`src/rtl/seq_div_pkg.sv`:
```
// Shared types and helpers for the sequential restoring divider.
// abs_w works on a 64-bit container, so operand widths up to 64 bits are supported.
package seq_div_pkg;

  localparam int STATE_W = 3;
  localparam int ABS_W   = 64;

  typedef enum logic [STATE_W-1:0] {
    IDLE = 3'd0,
    PREP = 3'd1,
    CALC = 3'd2,
    FIX  = 3'd3,
    DONE = 3'd4
  } state_e;

  // Conditional two's-complement negate; callers truncate the result back to their width.
  function automatic logic [ABS_W-1:0] abs_w(input logic [ABS_W-1:0] x, input logic neg);
    logic [ABS_W-1:0] r;
    if (neg) begin
      r = ~x + ABS_W'(1'b1);
    end else begin
      r = x;
    end
    return r;
  endfunction

endpackage

```
`src/rtl/div_step.sv`:
```
// One restoring-division iteration: shift in the next dividend bit, trial-subtract, restore on borrow.
module div_step #(
  parameter int WIDTH = 8
) (
  input  logic [WIDTH-1:0] rem,
  input  logic             quo_msb,
  input  logic [WIDTH-1:0] dvs,
  output logic [WIDTH-1:0] rem_next,
  output logic             q_bit
);

  logic [WIDTH:0] shifted_s;
  logic [WIDTH:0] diff_s;

  assign shifted_s = {rem, quo_msb};
  // The extra top bit of the subtraction acts as the borrow flag.
  assign diff_s    = shifted_s - {1'b0, dvs};
  assign q_bit     = ~diff_s[WIDTH];
  assign rem_next  = q_bit ? diff_s[WIDTH-1:0] : shifted_s[WIDTH-1:0];

endmodule

```
`src/rtl/seq_div_ctrl.sv`:
```
// Multi-cycle signed/unsigned divider controller: valid/ready in, WIDTH restoring steps, valid/ready out.
// Signed results truncate toward zero; divide-by-zero yields all-ones quotient and the raw dividend.
module seq_div_ctrl
  import seq_div_pkg::*;
#(
  parameter  int WIDTH = 8,
  localparam int CNT_W = $clog2(WIDTH + 1)
) (
  input  logic             clk,
  input  logic             rst_n,
  input  logic             in_valid,
  output logic             in_ready,
  input  logic [WIDTH-1:0] dividend,
  input  logic [WIDTH-1:0] divisor,
  input  logic             is_signed,
  output logic             out_valid,
  input  logic             out_ready,
  output logic [WIDTH-1:0] quotient,
  output logic [WIDTH-1:0] remainder,
  output logic             div_by_zero
);

  state_e           state_r;
  state_e           state_n;
  logic [WIDTH-1:0] dividend_r;
  logic [WIDTH-1:0] divisor_r;
  logic [WIDTH-1:0] abs_dvs_r;
  logic [WIDTH-1:0] rem_r;
  logic [WIDTH-1:0] quo_r;
  logic [WIDTH-1:0] quotient_r;
  logic [WIDTH-1:0] remainder_r;
  logic [CNT_W-1:0] cnt_r;
  logic             signed_r;
  logic             neg_q_r;
  logic             neg_rem_r;
  logic             zero_r;
  logic             div_by_zero_r;
  logic             out_valid_r;
  logic             in_ready_r;

  logic             accept_s;
  logic             last_iter_s;
  logic             dvd_neg_s;
  logic             dvs_neg_s;
  logic             q_bit_s;
  logic [WIDTH-1:0] abs_dvd_s;
  logic [WIDTH-1:0] abs_dvs_s;
  logic [WIDTH-1:0] rem_next_s;
  logic [WIDTH-1:0] fix_q_s;
  logic [WIDTH-1:0] fix_r_s;

  assign accept_s    = in_valid & in_ready_r;
  assign last_iter_s = (cnt_r == CNT_W'(WIDTH - 1));
  assign dvd_neg_s   = signed_r & dividend_r[WIDTH-1];
  assign dvs_neg_s   = signed_r & divisor_r[WIDTH-1];
  // Most-negative operand negates to itself, which read as unsigned is the correct magnitude.
  assign abs_dvd_s   = WIDTH'(abs_w(ABS_W'(dividend_r), dvd_neg_s));
  assign abs_dvs_s   = WIDTH'(abs_w(ABS_W'(divisor_r), dvs_neg_s));
  assign fix_q_s     = zero_r ? {WIDTH{1'b1}} : WIDTH'(abs_w(ABS_W'(quo_r), neg_q_r));
  assign fix_r_s     = zero_r ? dividend_r : WIDTH'(abs_w(ABS_W'(rem_r), neg_rem_r));

  div_step #(.WIDTH(WIDTH)) u_step (
    .rem      (rem_r),
    .quo_msb  (quo_r[WIDTH-1]),
    .dvs      (abs_dvs_r),
    .rem_next (rem_next_s),
    .q_bit    (q_bit_s)
  );

  // Next-state decode for the division sequencer.
  always_comb begin
    state_n = state_r;
    case (state_r)
      IDLE: begin
        if (accept_s) begin
          state_n = PREP;
        end else begin
          state_n = IDLE;
        end
      end
      PREP: begin
        // Zero divisor still passes through FIX so every result is formatted in one place.
        if (divisor_r == {WIDTH{1'b0}}) begin
          state_n = FIX;
        end else begin
          state_n = CALC;
        end
      end
      CALC: begin
        if (last_iter_s) begin
          state_n = FIX;
        end else begin
          state_n = CALC;
        end
      end
      FIX:  state_n = DONE;
      DONE: begin
        if (out_ready) begin
          state_n = IDLE;
        end else begin
          state_n = DONE;
        end
      end
      default: state_n = IDLE;
    endcase
  end

  // State register and registered handshake flags.
  always_ff @(posedge clk or negedge rst_n) begin
    if (!rst_n) begin
      state_r     <= IDLE;
      in_ready_r  <= 1'b1;
      out_valid_r <= 1'b0;
    end else begin
      state_r     <= state_n;
      in_ready_r  <= (state_n == IDLE);
      out_valid_r <= (state_n == DONE);
    end
  end

  // Operand capture, iteration datapath and result registers.
  always_ff @(posedge clk or negedge rst_n) begin
    if (!rst_n) begin
      dividend_r    <= {WIDTH{1'b0}};
      divisor_r     <= {WIDTH{1'b0}};
      signed_r      <= 1'b0;
      abs_dvs_r     <= {WIDTH{1'b0}};
      rem_r         <= {WIDTH{1'b0}};
      quo_r         <= {WIDTH{1'b0}};
      cnt_r         <= {CNT_W{1'b0}};
      neg_q_r       <= 1'b0;
      neg_rem_r     <= 1'b0;
      zero_r        <= 1'b0;
      quotient_r    <= {WIDTH{1'b0}};
      remainder_r   <= {WIDTH{1'b0}};
      div_by_zero_r <= 1'b0;
    end else begin
      case (state_r)
        IDLE: begin
          if (accept_s) begin
            dividend_r    <= dividend;
            divisor_r     <= divisor;
            signed_r      <= is_signed;
            div_by_zero_r <= 1'b0;
          end
        end
        PREP: begin
          abs_dvs_r <= abs_dvs_s;
          quo_r     <= abs_dvd_s;
          rem_r     <= {WIDTH{1'b0}};
          cnt_r     <= {CNT_W{1'b0}};
          neg_q_r   <= dvd_neg_s ^ dvs_neg_s;
          neg_rem_r <= dvd_neg_s;
          zero_r    <= (divisor_r == {WIDTH{1'b0}});
        end
        CALC: begin
          rem_r <= rem_next_s;
          quo_r <= {quo_r[WIDTH-2:0], q_bit_s};
          cnt_r <= cnt_r + CNT_W'(1);
        end
        FIX: begin
          quotient_r    <= fix_q_s;
          remainder_r   <= fix_r_s;
          div_by_zero_r <= zero_r;
        end
        DONE: begin
          quotient_r <= quotient_r;
        end
        default: begin
          quotient_r <= quotient_r;
        end
      endcase
    end
  end

  assign in_ready    = in_ready_r;
  assign out_valid   = out_valid_r;
  assign quotient    = quotient_r;
  assign remainder   = remainder_r;
  assign div_by_zero = div_by_zero_r;

endmodule

```
`config.mk`:
```
export PLATFORM = asap7
export DESIGN_NAME = seq_div_ctrl
export DESIGN_NICKNAME = d
export VERILOG_FILES = /design/src/rtl/seq_div_pkg.sv /design/src/rtl/div_step.sv /design/src/rtl/seq_div_ctrl.sv
export SDC_FILE = /design/constraint.sdc
export NUM_CORES = 1
export LEC_CHECK = 0
export BUFFER_PORTS_ARGS = -buffer_cell BUFx2_ASAP7_75t_R
export CORE_UTILIZATION = 30
export CORNER = WC
export CTS_BUF_LIST = BUFx8_ASAP7_75t_R
export DETAILED_ROUTE_END_ITERATION = 10
export PLACE_DENSITY_LB_ADDON = 0.25
export RECOVER_POWER = 25
export SKIP_CTS_REPAIR_TIMING = 1
export SLEW_MARGIN = 20
export SYNTH_ARGS = -nofsm -noshare
export SYNTH_HDL_FRONTEND = slang
export SYNTH_SLANG_ARGS = --single-unit
```
`constraint.sdc`:
```
# times in ps, capacitances in fF
create_clock -name clk -period 615 [get_ports clk]
set_input_delay 92.25 -clock clk [delete_from_list [all_inputs] [get_ports clk]]
set_output_delay 92.25 -clock clk [all_outputs]
set_load 2 [all_outputs]
```
==> reports/metrics.cfg, run 1 <==
[detailed_routing]
wl_mm = 1.19
first_pass_iters = 4
vias = 3954
wl_per_cell_um = 1.89
drtIter0Drc = 94
drc = 0
ant_nets = 0
vias_per_cell = 6.28

[timing]
fmax_mhz = 1710
slew_viol_final = 0
finalHoldViolCount = 0
max_slew.worst_pin.slew_ps = 302
rsz0062_at_grt = false
finalCriticalPeriod_ps = 586
finalSetupViolCount = 0
finalClockSkew_ps = 4.08
finalSetupTns_ps = 0
fin_crit_sh_pct = 95.2
max_slew_margin_pct = 5.54

[layout]
area_delta_synth_final_pct = 15.7
fin_area_um2 = 70.5
final_cell_mix = DFFASRHQNx1 (69), TIEHIx1 (69), BUFx2 (49), AO21x1 (47), INVx1 (46)
final_cells = 630
fillers = 977
diodes = 0
drive_above_1_share_pct = 29.8
fin_nets = 543

[worst_hold_path]
holdCritPathClass = in2reg

[synth]
synthArstFlopShare_pct = 100
ys_seq_area_share_pct = 42.9
synth_top_cell_by_area = DFFASRHQNx1
ys_warn_count = 1
synth_area_leaders = DFFASRHQNx1 (43%), AO21x1 (6.7%), XNOR2x2 (6.6%), NOR2x1 (4.0%), INVx1 (3.2%)
synth_area_um2 = 60.9
synthXorXnorAreaFrac_pct = 9.81
synth_comb_area_leader = compound AO/OA/AOI/OAI gates
postSynthCellCount = 421
ys_ff_latch = 69
synth_top_area_share_pct = 42.9
ys_types = 36
synth_compound_area_share_pct = 21.6
avgSynthCellArea_um2 = 0.145
yosys.area_share.simple_pct = 16.8
synthAdderAreaFrac_pct = 1.63
ys.flop_type = DFFASRHQNx1

[worst_setup_path]
cp_slowest_cell = DFFASRHQNx1
path_buf_inv = 1
path_max_fanout = 15
worstSetupPathType = reg2reg
cp-start-kind = flip-flop
critPathCaptureType = flip-flop
critPathArrivalTime_ps = 633
max_stage_delay_ps = 105
rrSetupSlack_ps = 29
crit_chain = INVx1 -> AND2x2 -> FAx1 -> MAJx2 -> OA211x2 -> OA31x2 -> XNOR2x1 -> OR3x1 -> AO32x1
critPathTopFamily = compound AO/OA/AOI/OAI gates
cp.required_ps = 662

[global_routing]
m3_usage_pct = 10.6
track_usage_pct = 5.76
use_m2_pct = 14.0
gr-total-overflow = 0
top_usage_layer = M2
grt_max_degree = 43
grt_pass1_vias = 3708
grt_pass1_wl_mm = 1.91
m4_usage_pct = 1.96

[floorplanning]
initial_core_util_pct = 30.6
ios = 40
core_area_um2 = 199
die_area_um2 = 264
rows = 52
die_h_um = 16.3
die_x_um = 16.3

[clock_tree]
cts_tree = done
clock-root-buffer = BUFx8
clock_sinks = 69
clk_latency_ps = 76
numCtsBuffers = 9
clk_pin_slew_ps = 23
htreeDepth = 3
cts_buffer_depth = 2

[job]
cap_violations = 0

[pwr]
powerDensity_mw_per_mm2 = 10400
ir_worst_vdd_uv = 2820
p_leak_uw = 0.631

[placed_design]
gp_congestion = 0.540
place_inst = 614
dp.final_hpwl_um = 895
numPortBuffers = 39
dpl_cell_area_um2 = 68.3

[outcome]
status = finished, final reports clean

==> synth_stat cells, types with 11 or more instances <==
| cell type | instances |
|---|---|
| OR3x1 | 17 |
| DFFASRHQNx1 | 69 |
| BUFx2 | 25 |
| XNOR2x2 | 25 |
| AND2x2 | 20 |
| OAI21x1 | 16 |
| NOR2x1 | 28 |
| AO21x1 | 47 |
| INVx1 | 44 |
| AND3x1 | 16 |
| OR2x2 | 11 |
| NAND2x1 | 14 |
==> area by class of cell <==
type / count / area (µm²) / share of cell area, %
Timing Repair Buffer: 51 / 3.78 / 5.36
Sequential cell: 69 / 26.2 / 37.1
Tie cell: 69 / 3.02 / 4.28
Inverter: 44 / 1.92 / 2.73
Multi-Input combinational cell: 277 / 30.3 / 43.0
Clock inverter: 5 / 0.321 / 0.455
Clock buffer: 11 / 1.92 / 2.73
Tap cell: 104 / 3.03 / 4.30
==> worst paths after layout <==
kind / start / end / cells after the start
worst max register to register: abs_dvs_r[0] / rem_r[0] / 9
worst max-delay path: abs_dvs_r[0] / rem_r[0] / 9
worst min-delay path: divisor[2] / divisor_r[2] / 2
min in group asynchronous: rst_n / abs_dvs_r[6] / 1
max in group asynchronous: rst_n / dividend_r[5] / 2
worst min register to register: cnt_r[3] / cnt_r[3] / 1
==> flip-flops by register name, summed over array words and instances (netlist names) <==
register and flops:
neg_q_r 1, out_valid 1, divisor_r 8, abs_dvs_r 8
quo_r 8, state_r 2, div_by_zero 1, rem_r 8
cnt_r 4, dividend_r 8, quotient 8, neg_rem_r 1
zero_r 1, remainder 8, signed_r 1, in_ready 1
==> power by group <==
part           internal (µW)  total [µW]  switching [µW]
registers                175         238            63.1
logic                    214         404             190
clock network           49.3        88.7            39.3
total                    438         731             292
==> logic make-up (layout without fill, tap and decap cells) <==
| logic type | count (synthesis) | in the layout |
|---|---|---|
| AOI/OAI and AO/OA | 119 | 119 |
| and+or+nand+nor | 114 | 114 |
| adders and majority gates | 7 | 7 |
| buffers and inverters | 74 | 111 |
| xor gates and xnor gates | 37 | 37 |
| DFF | 69 | 69 |
| other | 1 | 69 |
==> per-layer routing <==
metal / routed length, µm / vias up / part of all wire [%]
M6: 0 / 0 / 0
M5: 26 / 0 / 2.2
M1: - / 1536 / -
M7: 0 / - / 0
M3: 551 / 158 / 46
M2: 523 / 2233 / 44
M4: 86 / 27 / 7.2
==> through the flow <==
step | total power, µW | hold WS, ps | setup slack (ps) | utilization [%]
after global placement | 643 | 82.2 | 42.0 | 34.2
final | 731 | 44.8 | 29.5 | 35.4
after global routing | 765 | 40.4 | 3.74 | 35.4
after floorplan | 604 | 49.4 | 56.8 | -
after CTS | 737 | 42.0 | 29.3 | 35.4
after detailed placement | 647 | 83.0 | 31.5 | 34.2
No activity file was read; power rests on OpenSTA's default activity.
==> run 2, diff against run 1 <==
--- a/config.mk
+++ b/config.mk
@@ -16,4 +16,6 @@
 export SLEW_MARGIN = 20
 export SYNTH_ARGS = -nofsm -noshare
 export SYNTH_HDL_FRONTEND = slang
+export SYNTH_HIERARCHICAL = 1
+export SYNTH_MINIMUM_KEEP_SIZE = 0
 export SYNTH_SLANG_ARGS = --single-unit
==> run 2 against run 1 <==
Effect of this change:
- design area is 2.0% higher
- register-to-register slack better by 20 ps
- clock skew increased by 0.16 ps
- flip-flop and latch count is the same
- non-clock buffer count fell by 4
- clock-buffer cell count grew 1
- synthesized cell count up 3.6%
- total power shrank 1.0%
- sequential share of layout area is 0.72 points lower
- die area rose by 2.4%
- critical path type unchanged
==> reports/metrics.cfg, run 2 <==
[detailed_routing]
drc = 0  ; unchanged
dr_wl_m4_um = 96  ; +12%
vias_per_cell = 6.46  ; +2.9%
wl_per_cell_um = 1.88  ; about the same
vias = 4191  ; +6.0%
topRoutingLayerUsed = M5
wl_mm = 1.22  ; +2.9%
m3WireLength_um = 574  ; +4.2%
first_pass_iters = 4  ; unchanged
ant_nets = 0  ; unchanged
wl_m2_um = 530  ; +1.3%
drtIter0Drc = 80  ; -15%

[worst_setup_path]
cp_slowest_cell = DFFASRHQNx1
worstSetupPathType = reg2reg
crit_chain = INVx1 -> INVx1 -> AND2x2 -> FAx1 -> INVx1 -> FAx1 -> AO21x1 -> AO221x1 -> AND3x1 -> OA211x2 -> XNOR2x1 -> AO22x2
timing.rr.end = rem_r[7]
rrSetupSlack_ps = 50  ; +20 ps
max_stage_delay_ps = 99  ; -6 ps
critPathArrivalTime_ps = 610  ; -22 ps
cp-start-kind = flip-flop
crit_path_end = rem_r[7]
cp.required_ps = 660  ; -2 ps
reg2reg_depth = 12  ; +3
path_max_fanout = 2  ; -13
rr_startpoint = quo_r[7]
crit_top_cell = INVx1
startpoint = quo_r[7]
critPathCaptureType = flip-flop

[global_routing]
grt_max_degree = 45  ; +4.7%
grt_pass1_vias = 3859  ; +4.1%
grt_pass1_wl_mm = 1.97  ; +3.0%
gr-total-overflow = 0  ; unchanged
track_usage_pct = 5.76  ; +0.0083 points

[synth]
yosysMostFrequentCell = DFFASRHQNx1
ys_warn_count = 33  ; +32
ys_ff_latch = 69  ; unchanged
synthArstFlopShare_pct = 100  ; unchanged
avgSynthCellArea_um2 = 0.144  ; -0.76%
ys_seq_area_share_pct = 41.8  ; -1.2 points
synth_top_cell_by_area = DFFASRHQNx1
synth_top_cells_by_count = DFFASRHQNx1 (69), INVx1 (65), AO21x1 (44)
ys_types = 45  ; +25%
ys.flop_type = DFFASRHQNx1
synth_area_leaders = DFFASRHQNx1 (42%), XNOR2x2 (6.7%), AO21x1 (6.1%), AND3x1 (4.7%), INVx1 (4.5%)
synth_top_area_share_pct = 41.8  ; -1.2 points
postSynthCellCount = 436  ; +3.6%
synth_area_um2 = 62.6  ; +2.8%

[floorplanning]
die_area_um2 = 271  ; +2.4%
core_area_um2 = 206  ; +3.5%
initial_core_util_pct = 30.4  ; -0.21 points
rows = 53  ; +1.9%
die_h_um = 16.4  ; +1.2%
die_x_um = 16.4  ; +1.2%
ios = 40  ; unchanged

[clock_tree]
clk_latency_ps = 75  ; about the same
numCtsBuffers = 9  ; unchanged
clock_sinks = 69  ; unchanged
htreeDepth = 3  ; unchanged
cts_buffer_depth = 2  ; unchanged
clock-root-buffer = BUFx8
cts_tree = done
clk_pin_slew_ps = 21  ; -2 ps

[timing]
finalHoldViolCount = 0  ; unchanged
max_slew_margin_pct = 5.96  ; +0.43 points
fin_crit_sh_pct = 91.9  ; -3.3 points
finalSetupViolCount = 0  ; unchanged
finalCriticalPeriod_ps = 565  ; -20.2 ps
max_slew.worst_pin.slew_ps = 301  ; -1.36 ps
finalClockSkew_ps = 4.24  ; +0.162 ps
finalSetupTns_ps = 0  ; unchanged
rsz0062_at_grt = false
fmax_mhz = 1770  ; +3.6%
slew_viol_final = 0  ; unchanged

[layout]
diodes = 0  ; unchanged
final_cell_mix = DFFASRHQNx1 (69), TIEHIx1 (69), INVx1 (67), BUFx2 (46), AO21x1 (44)
fin_nets = 562  ; +3.5%
drive_above_1_share_pct = 27.4  ; -2.4 points
fin_area_um2 = 71.9  ; +2.0%
fillers = 1015  ; +3.9%
area_delta_synth_final_pct = 14.8

[pwr]
ir_worst_vdd_uv = 1990  ; -29%
powerDensity_mw_per_mm2 = 10100  ; -2.9%
p_leak_uw = 0.632  ; +0.29%

[worst_hold_path]
holdCritPathClass = in2reg

[placed_design]
dp.final_hpwl_um = 933  ; +4.2%
numPortBuffers = 39  ; unchanged
dpl_cell_area_um2 = 69.7  ; +2.1%
gp_congestion = 0.553  ; +2.2%

[job]
cap_violations = 0  ; unchanged

[outcome]
status = finished, final reports clean

-- run 2: cell types whose count changed in the layout (fill, tap and decap cells not counted), moves of 4 or more --
cell	change
XOR2x2	-7
NAND2x1	-6
AND4x1	+4
AO32x1	-5
AND3x1	+18
OAI22x1	-7
INVx1	+21
AO221x1	+9
OR2x2	-8
OAI21x1	-4
OR5x1	+4
AO22x2	+8
-- run 2: final cells by class --
class / instances / area [µm²] / share of cell area [%]
Tap cell: 106 / 3.09 / 4.30
Clock buffer: 12 / 2.10 / 2.92
Sequential cell: 69 / 26.2 / 36.4
Inverter: 68 / 3.11 / 4.32
Multi-Input combinational cell: 275 / 30.8 / 42.9
Clock inverter: 3 / 0.146 / 0.203
Timing Repair Buffer: 47 / 3.44 / 4.79
Tie cell: 69 / 3.02 / 4.20
-- run 2: power by group --
part | switching (µW) | internal [µW]
Combinational | 188 | 217
Clock | 34.9 | 52.3
Sequential | 58.1 | 173
-- run 2: stage by stage --
stage / worst slack (ps) / hold slack [ps] / power, µW / cells / util [%]
CTS: 49.6 / 43.4 / 729 / 649 / 34.9
global route: 24.5 / 41.6 / 758 / 649 / 34.8
global placement: 57.6 / 83.5 / 637 / 634 / 33.8
finish: 49.7 / 47.1 / 724 / 649 / 34.8
detailed placement: 52.7 / 84.1 / 640 / 634 / 33.8
floorplan: 62.5 / 49.4 / 597 / 504 / -
-- run 2: critical path, delay by kind of cell, from the launching register on --
kind | cells | cell delay, ps
buffers and inverters | 3 | 80
adders and majority gates | 2 | 85
and+or+nand+nor | 2 | 75
DFF | 1 | 99
AOI/OAI and AO/OA | 4 | 164
xor gates and xnor gates | 1 | 32
-- run 2: worst min path at each step --
stage / startpoint / to / slack [ps] / cells past startpoint
global placement: quotient[0] / quotient[0] / 84 / 1
detailed placement: quotient[6] / quotient[6] / 84 / 1
floorplan: rst_n / in_ready / 49 / 0
CTS: divisor[3] / divisor_r[3] / 43 / 2
finish: divisor[3] / divisor_r[3] / 47 / 2
global route: divisor[3] / divisor_r[3] / 42 / 2
-- run 2: kinds of logic (layout without fill, tap and decap cells) --
group	after synthesis	after routing	share of synthesized area [%]
and+or+nand+nor	124	124	18.7
AOI/OAI and AO/OA	116	116	21.5
buffers and inverters	91	130	8.92
DFF	69	69	41.8
xor gates and xnor gates	30	30	7.73
adders and majority gates	5	5	1.28
other	1	69	0.0698
-- run 2: metal layers --
| layer | vias to the layer above | track usage [%] |
|---|---|---|
| M1 | 1619 | - |
| M2 | 2382 | 13.9 |
| M3 | 172 | 10.7 |
| M4 | 18 | 2.43 |
| M5 | 0 | 1.37 |
| M6 | 0 | 0 |
| M7 | - | 0 |
